--- config.mk ---
export PLATFORM = asap7
export DESIGN_NAME = semaforo_peatonal
export DESIGN_NICKNAME = d
export VERILOG_FILES = /design/src/rtl/semaforo_pkg.sv /design/src/rtl/sync_edge.sv /design/src/rtl/semaforo_peatonal.sv
export SDC_FILE = /design/constraint.sdc
export NUM_CORES = 1
export LEC_CHECK = 0
export ABC_AREA = 1
export BUFFER_PORTS_ARGS = -buffer_cell BUFx4_ASAP7_75t_R
export CELL_PAD_IN_SITES_DETAIL_PLACEMENT = 1
export CELL_PAD_IN_SITES_GLOBAL_PLACEMENT = 1
export CORE_ASPECT_RATIO = 1.25
export CORE_MARGIN = 0.75
export CORE_UTILIZATION = 39
export CORNER = BC
export CTS_CLUSTER_SIZE = 30
export DETAILED_ROUTE_END_ITERATION = 12
export PLACE_DENSITY_LB_ADDON = 0.15
export RECOVER_POWER = 100
export SLEW_MARGIN = 20
export SYNTH_ARGS = -nofsm -noshare
export SYNTH_HDL_FRONTEND = slang
export SYNTH_HIERARCHICAL = 1
export SYNTH_MINIMUM_KEEP_SIZE = 0
export SYNTH_SLANG_ARGS = --single-unit
--- constraint.sdc ---
# times in ps, capacitances in fF
create_clock -name clk -period 440 [get_ports clk]
set_clock_uncertainty 15 [all_clocks]
set_input_delay 44 -clock clk [delete_from_list [all_inputs] [get_ports clk]]
set_output_delay 44 -clock clk [all_outputs]
set_load 2 [all_outputs]
--- src/rtl/semaforo_pkg.sv ---
// Definitions shared by the vehicle and pedestrian crossing controllers:
// pedestrian state encoding, default crossing timings and steady lamp decode.
package semaforo_pkg;

   typedef enum logic [2:0] {
      ST_IDLE     = 3'd0,
      ST_WAIT_RED = 3'd1,
      ST_WALK     = 3'd2,
      ST_FLASH    = 3'd3,
      ST_CLEAR    = 3'd4,
      ST_GAP      = 3'd5
   } ped_state_t;

   // Both ends of the crossing handshake size their phases from these.
   localparam int DEF_T_WALK     = 500;
   localparam int DEF_T_FLASH    = 250;
   localparam int DEF_FLASH_HALF = 25;
   localparam int DEF_T_CLEAR    = 100;
   localparam int DEF_T_GAP      = 100;
   localparam int DEF_CW         = 16;

   typedef struct packed {
      logic cross_req;
      logic walk;
      logic dont_walk;
   } lamps_t;

   // Lamp levels that hold for a whole state; FLASH blinking is layered on top.
   function automatic lamps_t steady_lamps(ped_state_t s);
      lamps_t l;
      l.cross_req = (s == ST_WAIT_RED) || (s == ST_WALK) ||
                    (s == ST_FLASH)    || (s == ST_CLEAR);
      l.walk      = (s == ST_WALK);
      l.dont_walk = (s != ST_WALK);
      return l;
   endfunction

endpackage

--- src/rtl/sync_edge.sv ---
// Two-flop synchronizer followed by a rising-edge detector for an
// asynchronous, active-high input; rise is high for one clk cycle.
module sync_edge (
   input  logic clk,
   input  logic rst,
   input  logic din,
   output logic rise
);

   logic meta;
   logic sync;
   logic sync_d;

   // NOTE: non-blocking assignments make each stage capture the previous
   // stage's old value; blocking ones would collapse the chain into one flop.
   always_ff @(posedge clk or posedge rst) begin
      if (rst) begin
         meta   <= 1'b0;
         sync   <= 1'b0;
         sync_d <= 1'b0;
      end else begin
         meta   <= din;
         sync   <= meta;
         sync_d <= sync;
      end
   end

   assign rise = sync & ~sync_d;

endmodule

--- src/rtl/semaforo_peatonal.sv ---
// Pedestrian side of the crossing: latches button presses, requests the
// crossing from the vehicle FSM and runs WALK / flashing / clearance / gap.
module semaforo_peatonal
   import semaforo_pkg::*;
#(
   parameter int T_WALK     = DEF_T_WALK,
   parameter int T_FLASH    = DEF_T_FLASH,
   parameter int FLASH_HALF = DEF_FLASH_HALF,
   parameter int T_CLEAR    = DEF_T_CLEAR,
   parameter int T_GAP      = DEF_T_GAP,
   parameter int CW         = DEF_CW
) (
   input  logic       clk,
   input  logic       rst,
   input  logic       btn,
   input  logic       veh_red,
   output logic       cross_req,
   output logic       walk,
   output logic       dont_walk,
   output logic       pending,
   output logic       err,
   output logic [2:0] state_o
);

   ped_state_t    state;
   ped_state_t    state_nx;
   logic [CW-1:0] timer;
   logic [CW-1:0] timer_nx;
   logic [CW-1:0] flash_cnt;
   logic [CW-1:0] flash_cnt_nx;
   logic          btn_rise;
   logic          entry;
   logic          timer_zero;
   logic          violation;
   logic          pending_nx;
   logic          err_nx;
   logic          dont_walk_nx;
   lamps_t        lamps_nx;

   sync_edge u_btn_sync (
      .clk  (clk),
      .rst  (rst),
      .din  (btn),
      .rise (btn_rise)
   );

   function automatic logic [CW-1:0] load_for(ped_state_t s);
      case (s)
         ST_WALK:  load_for = CW'(T_WALK - 1);
         ST_FLASH: load_for = CW'(T_FLASH - 1);
         ST_CLEAR: load_for = CW'(T_CLEAR - 1);
         ST_GAP:   load_for = CW'(T_GAP - 1);
         default:  load_for = '0;
      endcase
   endfunction

   assign timer_zero = (timer == '0);
   assign entry      = (state_nx != state);

   // NOTE: every output of a combinational block gets a default first, so no
   // path through the case leaves it unassigned and no latch is inferred.
   always_comb begin
      state_nx  = state;
      violation = 1'b0;
      case (state)
         ST_IDLE: begin
            if (btn_rise || pending) state_nx = ST_WAIT_RED;
         end
         ST_WAIT_RED: begin
            if (veh_red) state_nx = ST_WALK;
         end
         ST_WALK: begin
            if (!veh_red) begin
               violation = 1'b1;
               state_nx  = ST_CLEAR;
            end else if (timer_zero) begin
               state_nx = ST_FLASH;
            end
         end
         ST_FLASH: begin
            if (!veh_red || timer_zero) state_nx = ST_CLEAR;
            violation = !veh_red;
         end
         ST_CLEAR: begin
            violation = !veh_red;
            if (timer_zero) state_nx = ST_GAP;
         end
         ST_GAP: begin
            // A press landing on the exit cycle still counts.
            if (timer_zero) state_nx = (pending || btn_rise) ? ST_WAIT_RED : ST_IDLE;
         end
         default: state_nx = ST_IDLE;
      endcase
   end

   always_comb begin
      timer_nx = timer;
      if (entry) begin
         timer_nx = load_for(state_nx);
      end else if (!timer_zero) begin
         timer_nx = timer - 1'b1;
      end
   end

   always_comb begin
      lamps_nx     = steady_lamps(state_nx);
      dont_walk_nx = lamps_nx.dont_walk;
      flash_cnt_nx = '0;
      if (state_nx == ST_FLASH) begin
         if (entry || flash_cnt == '0) begin
            flash_cnt_nx = CW'(FLASH_HALF - 1);
         end else begin
            flash_cnt_nx = flash_cnt - 1'b1;
         end
         // Flash opens lit and toggles each time a half-period runs out.
         if (!entry) begin
            dont_walk_nx = (flash_cnt == '0) ? ~dont_walk : dont_walk;
         end
      end
   end

   always_comb begin
      pending_nx = pending;
      if (entry && state_nx == ST_WALK) begin
         pending_nx = 1'b0;
      end else if (btn_rise && state != ST_WALK && state != ST_FLASH) begin
         pending_nx = 1'b1;
      end
      err_nx = err | violation;
   end

   always_ff @(posedge clk or posedge rst) begin
      if (rst) begin
         state     <= ST_IDLE;
         timer     <= '0;
         flash_cnt <= '0;
         pending   <= 1'b0;
         err       <= 1'b0;
         cross_req <= 1'b0;
         walk      <= 1'b0;
         dont_walk <= 1'b1;
      end else begin
         state     <= state_nx;
         timer     <= timer_nx;
         flash_cnt <= flash_cnt_nx;
         pending   <= pending_nx;
         err       <= err_nx;
         cross_req <= lamps_nx.cross_req;
         walk      <= lamps_nx.walk;
         dont_walk <= dont_walk_nx;
      end
   end

   assign state_o = state;

endmodule

* After elaboration in Yosys (flattened, before gate mapping)
Cells that the tools add are included.
** Word-level totals
- Logic and storage cells :: 70
- Bits of input ports :: 4
- Latch bits :: 0
- ROM bits :: 0
- Memories kept :: 0
- Register bits after elaboration :: 43
- Bits in writable memories :: 0
** Cells by class
- Add/subtract/negate cells :: 2
- Shift-type cells :: 0
- Equality and inequality tests :: 16
- Div/mod/pow operators :: 0
- Bitwise gates (word level) :: 4
- $mul :: 0
- Reductions and logical operators :: 16
- Mux-type cells :: 21
- Order comparisons :: 0
** Operators by type and width (count)
- $mux W16 :: 4
- $logic_not A16 Y1 :: 2
- $sub A16 B1 Y16 const B :: 2
- $pmux W9 S3 :: 1
- $mux W3 :: 7
- $pmux W3 S6 :: 1
- $eq A3 B2 Y1 const B :: 4
- $eq A3 B3 Y1 const B :: 4
- $ne A3 B2 Y1 const B :: 4
- $mux W1 :: 7
- $eq A3 B1 Y1 const B :: 2
- $logic_or A1 B1 Y1 :: 6
- $reduce_or A2 Y1 :: 2
- $logic_and A1 B1 Y1 :: 3
- $logic_not A3 Y1 :: 1
- $ne A3 B3 Y1 :: 1
- $ne A2 B2 Y1 const B :: 1
- $not A1 Y1 :: 2
- $pmux W1 S2 :: 1
- $reduce_bool A2 Y1 :: 1
- $and A1 B1 Y1 :: 1
- $logic_not A1 Y1 :: 1
- $or A1 B1 Y1 :: 1

* Depth between registers and ports, before layout
Gate-level depths: netlist of the first run.
- Depth after elaboration :: 10
- Depth in mapped cells :: 11
- Depth with buffers taken out :: 11

* By module
Netlist of the first run, hierarchy kept.
** By module, submodules not included
- semaforo_peatonal :: times used 1, sequential area each 15.163 µm², cells each 230, area an instance 33.607 µm²
- sync_edge :: times used 1, sequential area each 1.137 µm², cells each 9, area an instance 1.531 µm²

* Least setup slack after synthesis of the first run
No wires, ideal clock.
- Path type :: register to register
- Start :: reg flash_cnt[0]
- End :: reg flash_cnt[14]
- Path slack :: 173.1 ps
- Cell stages (with the launch flop) :: 10
- Data required time :: 410.3 ps
- Library setup time :: 14.7 ps
- Buffers on the path :: 1
- Arrival time :: 237.2 ps
- Path through :: DFFASRHQNx1 -> NAND2x1 -> NOR2x2 -> NAND3x1 -> NOR3x1 -> NAND3x1 -> NOR3x1 -> AOI21x1 -> BUFx3 -> OA21x2
** On the way
- Longest elaborated chain between the ends :: 4
- Elaborated cells between the ends (all ways) :: 5
- Those cells by class :: add/sub: 1; mux: 2; reduce/logical: 2
** Ends and longest elaborated chain
- start, declared :: RTL line semaforo_peatonal.sv:29 : logic [CW-1:0] flash_cnt;
- start signal, assigned :: RTL line semaforo_peatonal.sv:145 : flash_cnt <= flash_cnt_nx;
- branches (longest 2 deep; another with $sub A16 B1 Y16)
- $mux W16 (*) :: RTL line semaforo_peatonal.sv:110 : if (entry || flash_cnt == '0) begin
- $mux W16 (*) :: RTL line semaforo_peatonal.sv:109 : if (state_nx == ST_FLASH) begin
- named net flash_cnt_nx[14] :: RTL line semaforo_peatonal.sv:30 : logic [CW-1:0] flash_cnt_nx;
Mark *: on every way through the listed nets, which the timed path passes.
A chain may end at the register's enable or synchronous reset.

* Worst setup path after layout of the first run
- Start :: reg timer[0]
- End :: reg timer[3]
** On the way
- Longest elaborated chain between the ends :: 8
- Elaborated cells between the ends (all ways) :: 19
- Those cells by class :: add/sub: 1; eq/ne: 6; mux: 9; reduce/logical: 3
** Ends and longest elaborated chain
- start, declared :: RTL line semaforo_peatonal.sv:27 : logic [CW-1:0] timer;
- start signal, assigned :: RTL line semaforo_peatonal.sv:144 : timer <= timer_nx;
- $logic_not A16 Y1 :: RTL line semaforo_peatonal.sv:57 : assign timer_zero = (timer == '0);
- $mux W3 or $logic_or A1 B1 Y1 (tied branches) :: RTL line semaforo_peatonal.sv:76, semaforo_peatonal.sv:81
- $mux W3, on equally long branches :: RTL line semaforo_peatonal.sv:73, semaforo_peatonal.sv:81
- $pmux W3 S6 :: RTL line semaforo_peatonal.sv:65 : case (state)
- $eq A3 B3 Y1 :: RTL line semaforo_peatonal.sv:48 : case (s)
- $reduce_or A2 Y1 (no source line)
- $pmux W9 S3 :: RTL line semaforo_peatonal.sv:48
- $mux W16 :: RTL line semaforo_peatonal.sv:98 : if (entry) begin
Several ways; a longest one is shown, not always the timed one. The select of a mux whose other input is x is not followed.

==> summary.md, run 1 <==
| Metric | Value |
|---|---|
| Worst R2R Setup Slack | `between 70 and 80 ps` |
| Iter 0 DRT Violations | `9` |
| Top Ports | `12` |
| I/O Buffers | `11` |
| CTS resizes | `0` |
| Antenna viol nets, final | `0` |
| Top cells by area, synth | `DFFASRHQNx1 46%, NAND2x1 6.7%, AOI21x1 6.0%` |
| Number of diodes | `0` |
| Synth-to-Final Area Change | `16.3%` |
| DRC viols | `0` |
| Seq/Total Area, Yosys | `46.4%` |
| Num CTS Buffers | `5` |
| Via count | `roughly 2100` |
| Fillers | `589` |
| Yosys cell types | `26` |
| Crit Path Max Fanout | `12` |
| Setup violations, final | `0` |
| Non-Filler Instances | `380` |
| Share of the synthesized area in the top cell type | `46.4%` |
| Post-CTS Setup Inserts | `0` |
| Post-DR vias/cell | `5.46` |
| Relative slew slack | `48.7%` |
| Die height | `12.1 um` |
| Crit share post-route | `between 80 and 90%` |
| First-pass GRT wire length | `about 970 um` |
| Hold WS | `12.8 ps` |
| DP Cell Count | `368` |
| Site row count | `39` |
| Worst EP arrival | `379 ps` |
| Hold Path Class | `in2async` |
| Pwr dens | `~4500 nW/um^2` |
| # H-tree levels | `2` |
| Mapped Area | `35.1 sq um` |
| Post-Syn Instances | `239` |
| Max Freq | `2740 MHz` |
| Pin count of the biggest net entering global routing | `27` |
| # hold bufs at CTS | `4` |
| Gr ovfl total | `0` |
| TNS Setup | `0 ps` |
| Gpl congestion | `0.516` |
| Die Wd | `9.99 um` |
| Total GRT Usage | `6.27%` |
| Slew Limit Fails | `0` |
| Final HPWL DP | `443 um` |
| Maxcap violations | `0` |
| Core Region | `89.3 sq um` |
| Worst skew pair latency | `42 ps` |
| Unrepaired setup endpoints after global routing | `false` |
| Die ar. | `121 sq um` |
| Layout Nets | `305` |
| Type of the worst setup path | `reg2reg` |
| Initial core utilization | `39.4%` |
| Critical path's most frequent cell | `NAND2x1` |
| TritonCTS sink count | `43` |
| 1st-pass router iterations | `3` |
| Peak supply drop | `0.00121 V` |
| Slew @ Worst Pin | `164 ps` |
| Final WL | `558 um` |
| Leading area contributor after synthesis | `DFFASRHQNx1` |
| WL per Instance | `1.47 um` |
| Number of synthesized register bits | `43` |
| CP max stage cell | `DFFASRHQNx1` |
| Clock buffer depth | `2` |
| CTS tree | `done` |
| DR WL M4 | `17 um` |
| Max incr delay on CP | `slightly below 60 ps` |
| Cell breakdown of the critical path | `NAND2x2 > NOR2x1 > NAND2x1 > NOR2x1 > INVx1 > NAND2x1 > AOI21x1 > OAI21x1 > BUFx2 > INVx1 > NAND2x1 > OAI21x1` |
| Min Tclk post-route | `365 ps` |
| Type of origin of the critical path | `flop` |
| CP required | `roughly 450 ps` |
| P_leak | `21.1 nW` |
| M2 WL | `214 um` |
| Worst-path clk slew | `28 ps` |
| Synthesized area per cell | `0.147 sq um` |
| Fin. Hold Viols | `0` |
| Ys Warns | `33` |
| Root Buffer | `BUFx2` |
| Crit. End Element | `flop` |
| Share of cells above drive strength 1 | `22.5%` |
| Number of global-route vias before repair | `2193` |
| Status | `complete, no violations` |
| WL M3 | `311 um` |
==> critical path, delay by kind of cell, from the launching register on <==
family | cells | cell delay (ps)
AO/OA/AOI/OAI | 3 | 39
buffers and inverters | 3 | 106
flip-flops | 1 | 59
AND/OR/NAND/NOR | 6 | 128
==> synthesized netlist by cell type (all sizes together) <==
| cell type | n |
|---|---|
| INV | 34 |
| AND3 | 15 |
| NOR2 | 26 |
| AOI21 | 18 |
| AND2 | 11 |
| XNOR2 | 5 |
| NOR3 | 4 |
| DFFASRHQN | 43 |
| NAND2 | 32 |
| AOI22 | 1 |
| TIEHI | 2 |
| NAND3 | 3 |
| AND4 | 2 |
| OAI21 | 12 |
| OR2 | 1 |
| BUF | 3 |
| AO21 | 6 |
| OA21 | 12 |
| XOR2 | 8 |
| OR4 | 1 |
==> final timing paths <==
kind | cells past startpoint | startpoint | end
setup reg to reg | 12 | timer[0]$_DFFE_PP0P_ | timer[3]$_DFFE_PP0P_
setup / recovery | 12 | timer[0]$_DFFE_PP0P_ | timer[3]$_DFFE_PP0P_
hold / removal | 4 | rst | u_btn_sync/meta$_DFF_PP0_
max in group asynchronous | 4 | rst | state_o[0]$_DFF_PP0_
hold reg to reg | 1 | u_btn_sync/meta$_DFF_PP0_ | u_btn_sync/sync$_DFF_PP0_
min in group clk | 3 | btn | u_btn_sync/meta$_DFF_PP0_
==> registers in the layout, summed over array words and instances, names as in the netlist <==
signal and cells:
u_btn_sync/sync 1, timer 16, pending 1, dont_walk 1
err 1, walk 1, u_btn_sync/sync_d 1, flash_cnt 16
cross_req 1, state_o 3, u_btn_sync/meta 1
==> metrics by stage <==
| stage | setup slack (ps) | area [sq um] | power, mW | util (%) |
|---|---|---|---|---|
| 2_1_floorplan | 173 | 36.9 | 0.101 | - |
| 3_3_place_gp | 122 | 40.2 | 0.103 | 45.0 |
| 3_5_place_dp | 122 | 40.2 | 0.103 | 45.0 |
| 4_1_cts | 118 | 41.2 | 0.188 | 46.2 |
| 5_1_grt | 52.7 | 40.9 | 0.192 | 45.8 |
| 6_report | 74.8 | 40.9 | 0.186 | 45.8 |
==> routing by layer <==
layer	track usage (%)	vias to the layer above	part of all wire, %
M7	0	-	0
M6	0	0	0
M5	2.20	0	2.5
M4	1.53	16	3.0
M3	14.1	40	56
M2	12.5	1184	38
M1	-	836	-
==> cells by family (layout without fill, tap and decap cells) <==
kind of cell    Yosys count  in the layout  share of synthesized area, %
xor+xnor                 13             13                          5.93
flops                    43             43                          46.4
simple gates             95             95                          26.7
buf+inv                  37             59                          5.35
compound gates           49             49                          15.4
other cells               2             43                         0.249
==> layout by cell type, fill, tap and decap left out, drive strengths merged <==
master | Yosys | routed
AND3 | 15 | 15
NOR2 | 26 | 26
OR2 | 1 | 1
NOR3 | 4 | 4
AOI21 | 18 | 18
AND2 | 11 | 11
NAND3 | 3 | 3
OAI21 | 12 | 12
TIEHI | 2 | 43
XOR2 | 8 | 8
AOI22 | 1 | 1
OR4 | 1 | 1
BUF | 3 | 24
DFFASRHQN | 43 | 43
XNOR2 | 5 | 5
INV | 34 | 35
AND4 | 2 | 2
OA21 | 12 | 12
NAND2 | 32 | 32
AO21 | 6 | 6
==> power breakdown <==
part	switching, mW	total [mW]	internal (mW)
Clock	0.0496	0.0848	0.0352
Sequential	0.000406	0.0910	0.0906
Combinational	0.00769	0.00971	0.00200
Total	0.0577	0.186	0.128
==> layout make-up <==
type,count,area (sq um),area share (%)
clock buffers,7,0.671,1.64
tie cells,43,1.88,4.60
inverters,34,1.52,3.71
repair buffers,17,1.56,3.82
flip-flops and latches,43,16.3,39.9
multi-input cells,157,16.6,40.6
clock inverters,1,0.0875,0.214
well taps,78,2.27,5.57
Power figures use the tool's default switching activity.
==> run 2, diff against run 1 <==
--- a/config.mk
+++ b/config.mk
@@ -5,7 +5,7 @@
 export SDC_FILE = /design/constraint.sdc
 export NUM_CORES = 1
 export LEC_CHECK = 0
-export ABC_AREA = 1
+export ABC_AREA = 0
 export BUFFER_PORTS_ARGS = -buffer_cell BUFx4_ASAP7_75t_R
 export CELL_PAD_IN_SITES_DETAIL_PLACEMENT = 1
 export CELL_PAD_IN_SITES_GLOBAL_PLACEMENT = 1
==> constraint.sdc (replaced) <==
# times in ps, capacitances in fF
create_clock -name clk -period 372 [get_ports clk]
set_clock_uncertainty 15 [all_clocks]
set_input_delay 37.2 -clock clk [delete_from_list [all_inputs] [get_ports clk]]
set_output_delay 37.2 -clock clk [all_outputs]
set_load 2 [all_outputs]
==> summary.md, run 2 <==
| Metric | Value |
|---|---|
| CTS resizes | `0 (unchanged)` |
| Crit. End Element | `flop (unchanged)` |
| WL per Instance | `1.64 um (was 1.47 um)` |
| List of most frequent post-synthesis cells | `43 x DFFASRHQNx1, 19 x AND2x2, 17 x XNOR2x2 (was 43 x DFFASRHQNx1, 29 x INVx1, 27 x NAND2x1)` |
| Via count | `2039 (was 2076)` |
| Ys async rst share | `100% (unchanged)` |
| Slew @ Worst Pin | `161 ps (was 164 ps)` |
| Finished Cell Area | `39.5 sq um (was 40.9 sq um)` |
| Seq/Total Area, Yosys | `47.0% (was 46.4%)` |
| Worst slack, placed | `115 ps (was 122 ps)` |
| Root Buffer | `BUFx2 (unchanged)` |
| Initial core utilization | `40.1% (was 39.4%)` |
| Min Tclk post-route | `285 ps (was 365 ps)` |
| TNS Setup | `0 ps (unchanged)` |
| DP Cell Count | `338 (was 368)` |
| Layout Nets | `277 (was 305)` |
| Leading area contributor after synthesis | `DFFASRHQNx1 (unchanged)` |
| Setup slack after layout | `87.1 ps (was 74.8 ps)` |
| Antenna viol nets, final | `0 (unchanged)` |
| Ys Warns | `33 (unchanged)` |
| Gpl congestion | `0.525 (was 0.516)` |
| First-pass GRT wire length | `946 um (was 965 um)` |
| Max Freq | `3510 MHz (was 2740 MHz)` |
| Worst R2R Setup Slack | `87 ps (was 75 ps)` |
| Post-Syn Instances | `215 (was 239)` |
| M3 global-route usage | `14.0% (was 14.1%)` |
| Max incr delay on CP | `58 ps (was 59 ps)` |
| Cell breakdown of the critical path | `AND5x1 > AND5x1 > AND5x1 > NOR2x1 > AND2x2 > AOI21x1 (was NAND2x2 > NOR2x1 > NAND2x1 > NOR2x1 > INVx1 > NAND2x1 > AOI21x1 > OAI21x1 > BUFx2 > INVx1 > NAND2x1 > OAI21x1)` |
| Fin. Hold Viols | `0 (unchanged)` |
| Type of origin of the critical path | `flop (unchanged)` |
| Number of diodes | `0 (unchanged)` |
| Yosys cell types | `37 (was 26)` |
| Peak supply drop | `0.00319 V (was 0.00121 V)` |
| Unrepaired setup endpoints after global routing | `false (unchanged)` |
| Commonest cells after routing, fill and taps aside | `43 x DFFASRHQNx1, 43 x TIEHIx1, 20 x AND2x2 (was 43 x DFFASRHQNx1, 43 x TIEHIx1, 32 x INVx1)` |
| Worst EP arrival | `297 ps (was 379 ps)` |
| Iter 0 DRT Violations | `43 (was 9)` |
| Main flop type after synthesis | `DFFASRHQNx1 (unchanged)` |
| Worst-path clk slew | `30 ps (was 28 ps)` |
| Pin count of the biggest net entering global routing | `26 (was 27)` |
| Slew Limit Fails | `0 (unchanged)` |
| Maxcap violations | `0 (unchanged)` |
| Post-DR vias/cell | `5.83 (was 5.46)` |
| TritonCTS sink count | `43 (unchanged)` |
| Reg2reg end | `dont_walk$_DFFE_PP1P_ (was timer[3]$_DFFE_PP0P_)` |
| Status | `complete, no violations (unchanged)` |
| Core Region | `86.4 sq um (was 89.3 sq um)` |
| Synthesized area per cell | `0.161 sq um (was 0.147 sq um)` |
| Global route hottest layer | `M3 (unchanged)` |
| Pwr dens | `18900 nW/um^2 (was 4540 nW/um^2)` |
| Share of the synthesized area in the top cell type | `47.0% (was 46.4%)` |
| Final WL | `573 um (was 558 um)` |
| Worst skew pair latency | `41 ps (was 42 ps)` |
| Non-Filler Instances | `350 (was 380)` |
| Cells on worst reg2reg path | `6 (was 12)` |
| # H-tree levels | `2 (unchanged)` |
| Die ar. | `120 sq um (was 121 sq um)` |
| Setup violations, final | `0 (unchanged)` |
| Type of the worst setup path | `reg2reg (unchanged)` |
| Num CTS Buffers | `5 (unchanged)` |
| Site row count | `38 (was 39)` |
| Clock buffer depth | `2 (unchanged)` |
| Most instantiated library cell after synthesis | `DFFASRHQNx1 (unchanged)` |
| Number of synthesized register bits | `43 (unchanged)` |
| Number of global-route vias before repair | `2033 (was 2193)` |
| Top cells by area, synth | `DFFASRHQNx1 47%, XNOR2x2 7.9%, AND2x2 4.8% (was DFFASRHQNx1 46%, NAND2x1 6.7%, AOI21x1 6.0%)` |
| I/O Buffers | `11 (unchanged)` |
| Relative slew slack | `49.7% (was 48.7%)` |
| Synth-to-Final Area Change | `14.0% (was 16.3%)` |
| P_leak | `20.3 nW (was 21.1 nW)` |
| Hold Path Class | `in2async (unchanged)` |
| Share of cells above drive strength 1 | `35.0% (was 22.5%)` |
| Tot Pwr | `0.746 mW (was 0.186 mW)` |
| Top Ports | `12 (unchanged)` |
| DRC viols | `0 (unchanged)` |
| CP max stage cell | `DFFASRHQNx1 (unchanged)` |
| Critical path's most frequent cell | `AND5x1 (was NAND2x1)` |
| Total GRT Usage | `6.25% (was 6.27%)` |
| Start of the worst register-to-register path | `flash_cnt[0]$_DFF_PP0_ (was timer[0]$_DFFE_PP0P_)` |
| CP required | `384 ps (was 454 ps)` |
| Mapped Area | `34.7 sq um (was 35.1 sq um)` |
| Crit share post-route | `76.6% (was 83.0%)` |
| Gr ovfl total | `0 (unchanged)` |
| Placed cell area | `39.2 sq um (was 40.2 sq um)` |
| 1st-pass router iterations | `2 (was 3)` |
| CTS tree | `done (unchanged)` |
| GR Layer Usage M2 | `12.6% (was 12.5%)` |
| GR Layer Usage M4 | `1.60% (was 1.53%)` |
| Crit Path Max Fanout | `14 (was 12)` |
| Die Wd | `9.94 um (was 9.99 um)` |
| Die height | `12.0 um (was 12.1 um)` |
| Final HPWL DP | `426 um (was 443 um)` |
run 2: cell count changes in the layout (fill, tap and decap cells not counted), sizes merged, moves of 11 or more:
| cell | before | now |
|---|---|---|
| AND2 | 11 | 28 |
| INV | 35 | 19 |
| OAI21 | 12 | 1 |
| AOI21 | 18 | 6 |
| XNOR2 | 5 | 17 |
| NOR2 | 26 | 11 |
| NAND2 | 32 | 8 |
run 2: power breakdown:
group / leakage [nW] / internal [mW] / switching, mW
Sequential: 4.60 / 0.178 / 0.0398
Combinational: 15.1 / 0.233 / 0.195
Clock: 0.554 / 0.0417 / 0.0581
run 2: worst max path at each step:
stage                                 from                    end  slack (ps)  depth (start not counted)
detailed placement    timer[0]$_DFFE_PP0P_   timer[3]$_DFFE_PP0P_         115                          6
floorplan             timer[0]$_DFFE_PP0P_  dont_walk$_DFFE_PP1P_         150                          7
global placement      timer[0]$_DFFE_PP0P_   timer[3]$_DFFE_PP0P_         117                          6
global route        flash_cnt[0]$_DFF_PP0_  dont_walk$_DFFE_PP1P_          79                          6
CTS                   timer[0]$_DFFE_PP0P_   timer[3]$_DFFE_PP0P_         112                          6
finish              flash_cnt[0]$_DFF_PP0_  dont_walk$_DFFE_PP1P_          87                          6
run 2: per-layer routing:
layer	wire [um]	part of all wire, %	vias to the layer above
M7	0	0	-
M6	0	0	0
M5	13	2.3	0
M4	17	3.0	17
M3	320	56	48
M2	221	39	1181
M1	-	-	793
run 2: cell families (layout without fill, tap and decap cells):
family | Yosys count | after routing | synth area share, %
other cells | 2 | 43 | 0.252
xor+xnor | 18 | 18 | 8.32
buf+inv | 24 | 42 | 4.41
simple gates | 84 | 84 | 25.7
compound gates | 44 | 44 | 14.3
flops | 43 | 43 | 47.0
run 2: critical path, delay by kind of cell (launching register included):
family / cells / cell delay, ps
AND/OR/NAND/NOR: 5 / 185
AO/OA/AOI/OAI: 1 / 9
flip-flops: 1 / 58
run 2: layout make-up:
type,instances,area (sq um)
Tap cell,76,2.22
Inverter,18,0.831
Clock buffer,7,0.671
Multi-Input combinational cell,146,16.1
Clock inverter,1,0.0875
Fill cell,546,46.9
Sequential cell,43,16.3
Tie cell,43,1.88
Timing Repair Buffer,16,1.49
run 2: timing repair:
item / 4_1_cts / 5_1_grt
setup buffers: 0 / 0
hold buffers: 4 / 0
hold endpoints to repair: 4 / 0
run 2: metrics by stage:
step,hold slack [ps],util (%)
final,5.41,45.7
after global routing,4.09,45.7
after floorplan,12.2,-
after global placement,18.0,45.4
after detailed placement,17.8,45.4
after CTS,4.63,46.6
==> run 3, diff against run 2 <==
==> constraint.sdc (replaced) <==
# times in ps, capacitances in fF
create_clock -name clk -period 280 [get_ports clk]
set_clock_uncertainty 15 [all_clocks]
set_input_delay 28 -clock clk [delete_from_list [all_inputs] [get_ports clk]]
set_output_delay 28 -clock clk [all_outputs]
set_load 2 [all_outputs]
==> summary.md, run 3 (synthesized netlist as in run 2, its figures left out) <==
| Metric | Value |
|---|---|
| Gpl congestion | `0.542 (was 0.525)` |
| Min Tclk post-route | `258 ps (was 285 ps)` |
| CTS tree | `done (unchanged)` |
| Cell count along the critical path | `6 (unchanged)` |
| Worst R2R Setup Slack | `22 ps (was 87 ps)` |
| Crit. End Element | `flop (unchanged)` |
| Pwr dens | `25100 nW/um^2 (was 18900 nW/um^2)` |
| Root Buffer | `BUFx2 (unchanged)` |
| Relative slew slack | `71.7% (was 49.7%)` |
| Top Ports | `12 (unchanged)` |
| DRC viols | `0 (unchanged)` |
| Worst slack, placed | `34.7 ps (was 115 ps)` |
| Status | `complete, no violations (unchanged)` |
| Final WL | `585 um (was 573 um)` |
| Core Region | `86.4 sq um (unchanged)` |
| TritonCTS sink count | `43 (unchanged)` |
| Worst skew pair latency | `41 ps (about the same)` |
| Post-DR vias/cell | `5.67 (was 5.83)` |
| CTS resizes | `0 (unchanged)` |
| Crit Path Max Fanout | `14 (unchanged)` |
| Non-Filler Instances | `356 (was 350)` |
| Setup violations, final | `0 (unchanged)` |
| Commonest cells after routing, fill and taps aside | `43 x DFFASRHQNx1, 43 x TIEHIx1, 19 x AND2x2 (was 43 x DFFASRHQNx1, 43 x TIEHIx1, 20 x AND2x2)` |
| Worst EP arrival | `271 ps (was 297 ps)` |
| Cells on worst reg2reg path | `6 (unchanged)` |
| Layout Nets | `283 (was 277)` |
| Worst-path clk slew | `30 ps (about the same)` |
| Clock buffer depth | `2 (unchanged)` |
| Start of the worst register-to-register path | `flash_cnt[0]$_DFF_PP0_ (unchanged)` |
| Pin count of the biggest net entering global routing | `28 (was 26)` |
| Num CTS Buffers | `5 (unchanged)` |
| 1st-pass router iterations | `2 (unchanged)` |
| Gr ovfl total | `0 (unchanged)` |
| DP Cell Count | `341 (was 338)` |
| Total GRT Usage | `6.55% (was 6.25%)` |
| Die Wd | `9.94 um (unchanged)` |
| Synth-to-Final Area Change | `16.8% (was 14.0%)` |
| Setup slack after layout | `22.2 ps (was 87.1 ps)` |
| M2 WL | `222 um (was 221 um)` |
| Hold Path Class | `in2async (unchanged)` |
| Via count | `2018 (was 2039)` |
| Site row count | `38 (unchanged)` |
| Finished Cell Area | `40.5 sq um (was 39.5 sq um)` |
| Number of diodes | `0 (unchanged)` |
| CP top delay family | `simple AND/OR/NAND/NOR gates (unchanged)` |
| Tot Pwr | `1.02 mW (was 0.746 mW)` |
| CP max stage cell | `DFFASRHQNx1 (unchanged)` |
| CP Buf/Inv Count | `0 (unchanged)` |
| Initial core utilization | `40.1% (unchanged)` |
| Iter 0 DRT Violations | `37 (was 43)` |
| Peak supply drop | `0.00477 V (was 0.00319 V)` |
| Die height | `12.0 um (unchanged)` |
| Final HPWL DP | `450 um (was 426 um)` |
| Type of origin of the critical path | `flop (unchanged)` |
| I/O Buffers | `11 (unchanged)` |
| # H-tree levels | `2 (unchanged)` |
| Max Freq | `3880 MHz (was 3510 MHz)` |
| Fillers | `557 (was 546)` |
| Crit. Startpoint | `flash_cnt[0]$_DFF_PP0_ (unchanged)` |
| CP required | `293 ps (was 384 ps)` |
| Placed cell area | `39.6 sq um (was 39.2 sq um)` |
| Slew @ Worst Pin | `90.5 ps (was 161 ps)` |
| TNS Setup | `0 ps (unchanged)` |
| Maxcap violations | `0 (unchanged)` |
| Hold WS | `2.69 ps (was 5.41 ps)` |
| WL per Instance | `1.64 um (about the same)` |
| Share of cells above drive strength 1 | `37.9% (was 35.0%)` |
| Max incr delay on CP | `59 ps (was 58 ps)` |
| Critical path's most frequent cell | `AND5x2 (was AND5x1)` |
| Die ar. | `120 sq um (unchanged)` |
| Cell breakdown of the critical path | `AND5x2 > AND5x1 > AND5x2 > NOR2x2 > AND2x2 > AOI21x1 (was AND5x1 > AND5x1 > AND5x1 > NOR2x1 > AND2x2 > AOI21x1)` |
| Antenna viol nets, final | `0 (unchanged)` |
| DR WL M4 | `25 um (was 17 um)` |
| Number of global-route vias before repair | `2061 (was 2033)` |
| Crit share post-route | `92.1% (was 76.6%)` |
| Post-layout util | `46.9% (was 45.7%)` |
| Reg2reg end | `dont_walk$_DFFE_PP1P_ (unchanged)` |
| First-pass GRT wire length | `990 um (was 946 um)` |
| Type of the worst setup path | `reg2reg (unchanged)` |
| Unrepaired setup endpoints after global routing | `false (unchanged)` |
| P_leak | `21.0 nW (was 20.3 nW)` |
| Slew Limit Fails | `0 (unchanged)` |
| WL M3 | `323 um (was 320 um)` |
| Fin. Hold Viols | `0 (unchanged)` |
==> run 3: cell type report <==
class	count	area, sq um	share of cell area [%]
multi-input combinational	146	16.6	40.9
sequential	43	16.3	40.2
tap	76	2.22	5.47
timing repair buffer	22	1.95	4.82
tie	43	1.88	4.64
inverter	18	0.831	2.05
clock buffer	7	0.671	1.66
clock inverter	1	0.0875	0.216
==> run 3: worst register-to-register path, stage by stage, from the launching register on <==
cell	delay, ps
DFFASRHQNx1	59
AND5x2	36
AND5x1	43
AND5x2	36
NOR2x2	23
AND2x2	25
AOI21x1	9
==> run 3: metal layers <==
layer / global-route usage [%] / part of all wire, %
M2: 13.5 / 38
M3: 14.2 / 55
M4: 1.84 / 4.3
M5: 2.28 / 2.4
M6: 0 / 0
M7: 0 / 0
==> run 3: worst max path at each step <==
stage	endpoint	slack [ps]
3_3_place_gp	dont_walk$_DFFE_PP1P_	37
6_report	dont_walk$_DFFE_PP1P_	22
5_1_grt	dont_walk$_DFFE_PP1P_	16
2_1_floorplan	dont_walk$_DFFE_PP1P_	58
4_1_cts	dont_walk$_DFFE_PP1P_	28
3_5_place_dp	dont_walk$_DFFE_PP1P_	35
==> run 3: what timing repair did <==
action	in CTS	in global routing
hold endpoints to repair	19	0
setup buffers	0	0
hold buffers	7	0
==> run 3: where the power goes <==
part | switching (mW) | total, mW | internal (mW) | leakage, nW
Sequential | 0.0433 | 0.280 | 0.237 | 4.60
Clock | 0.0784 | 0.134 | 0.0554 | 0.554
Combinational | 0.275 | 0.602 | 0.327 | 15.8
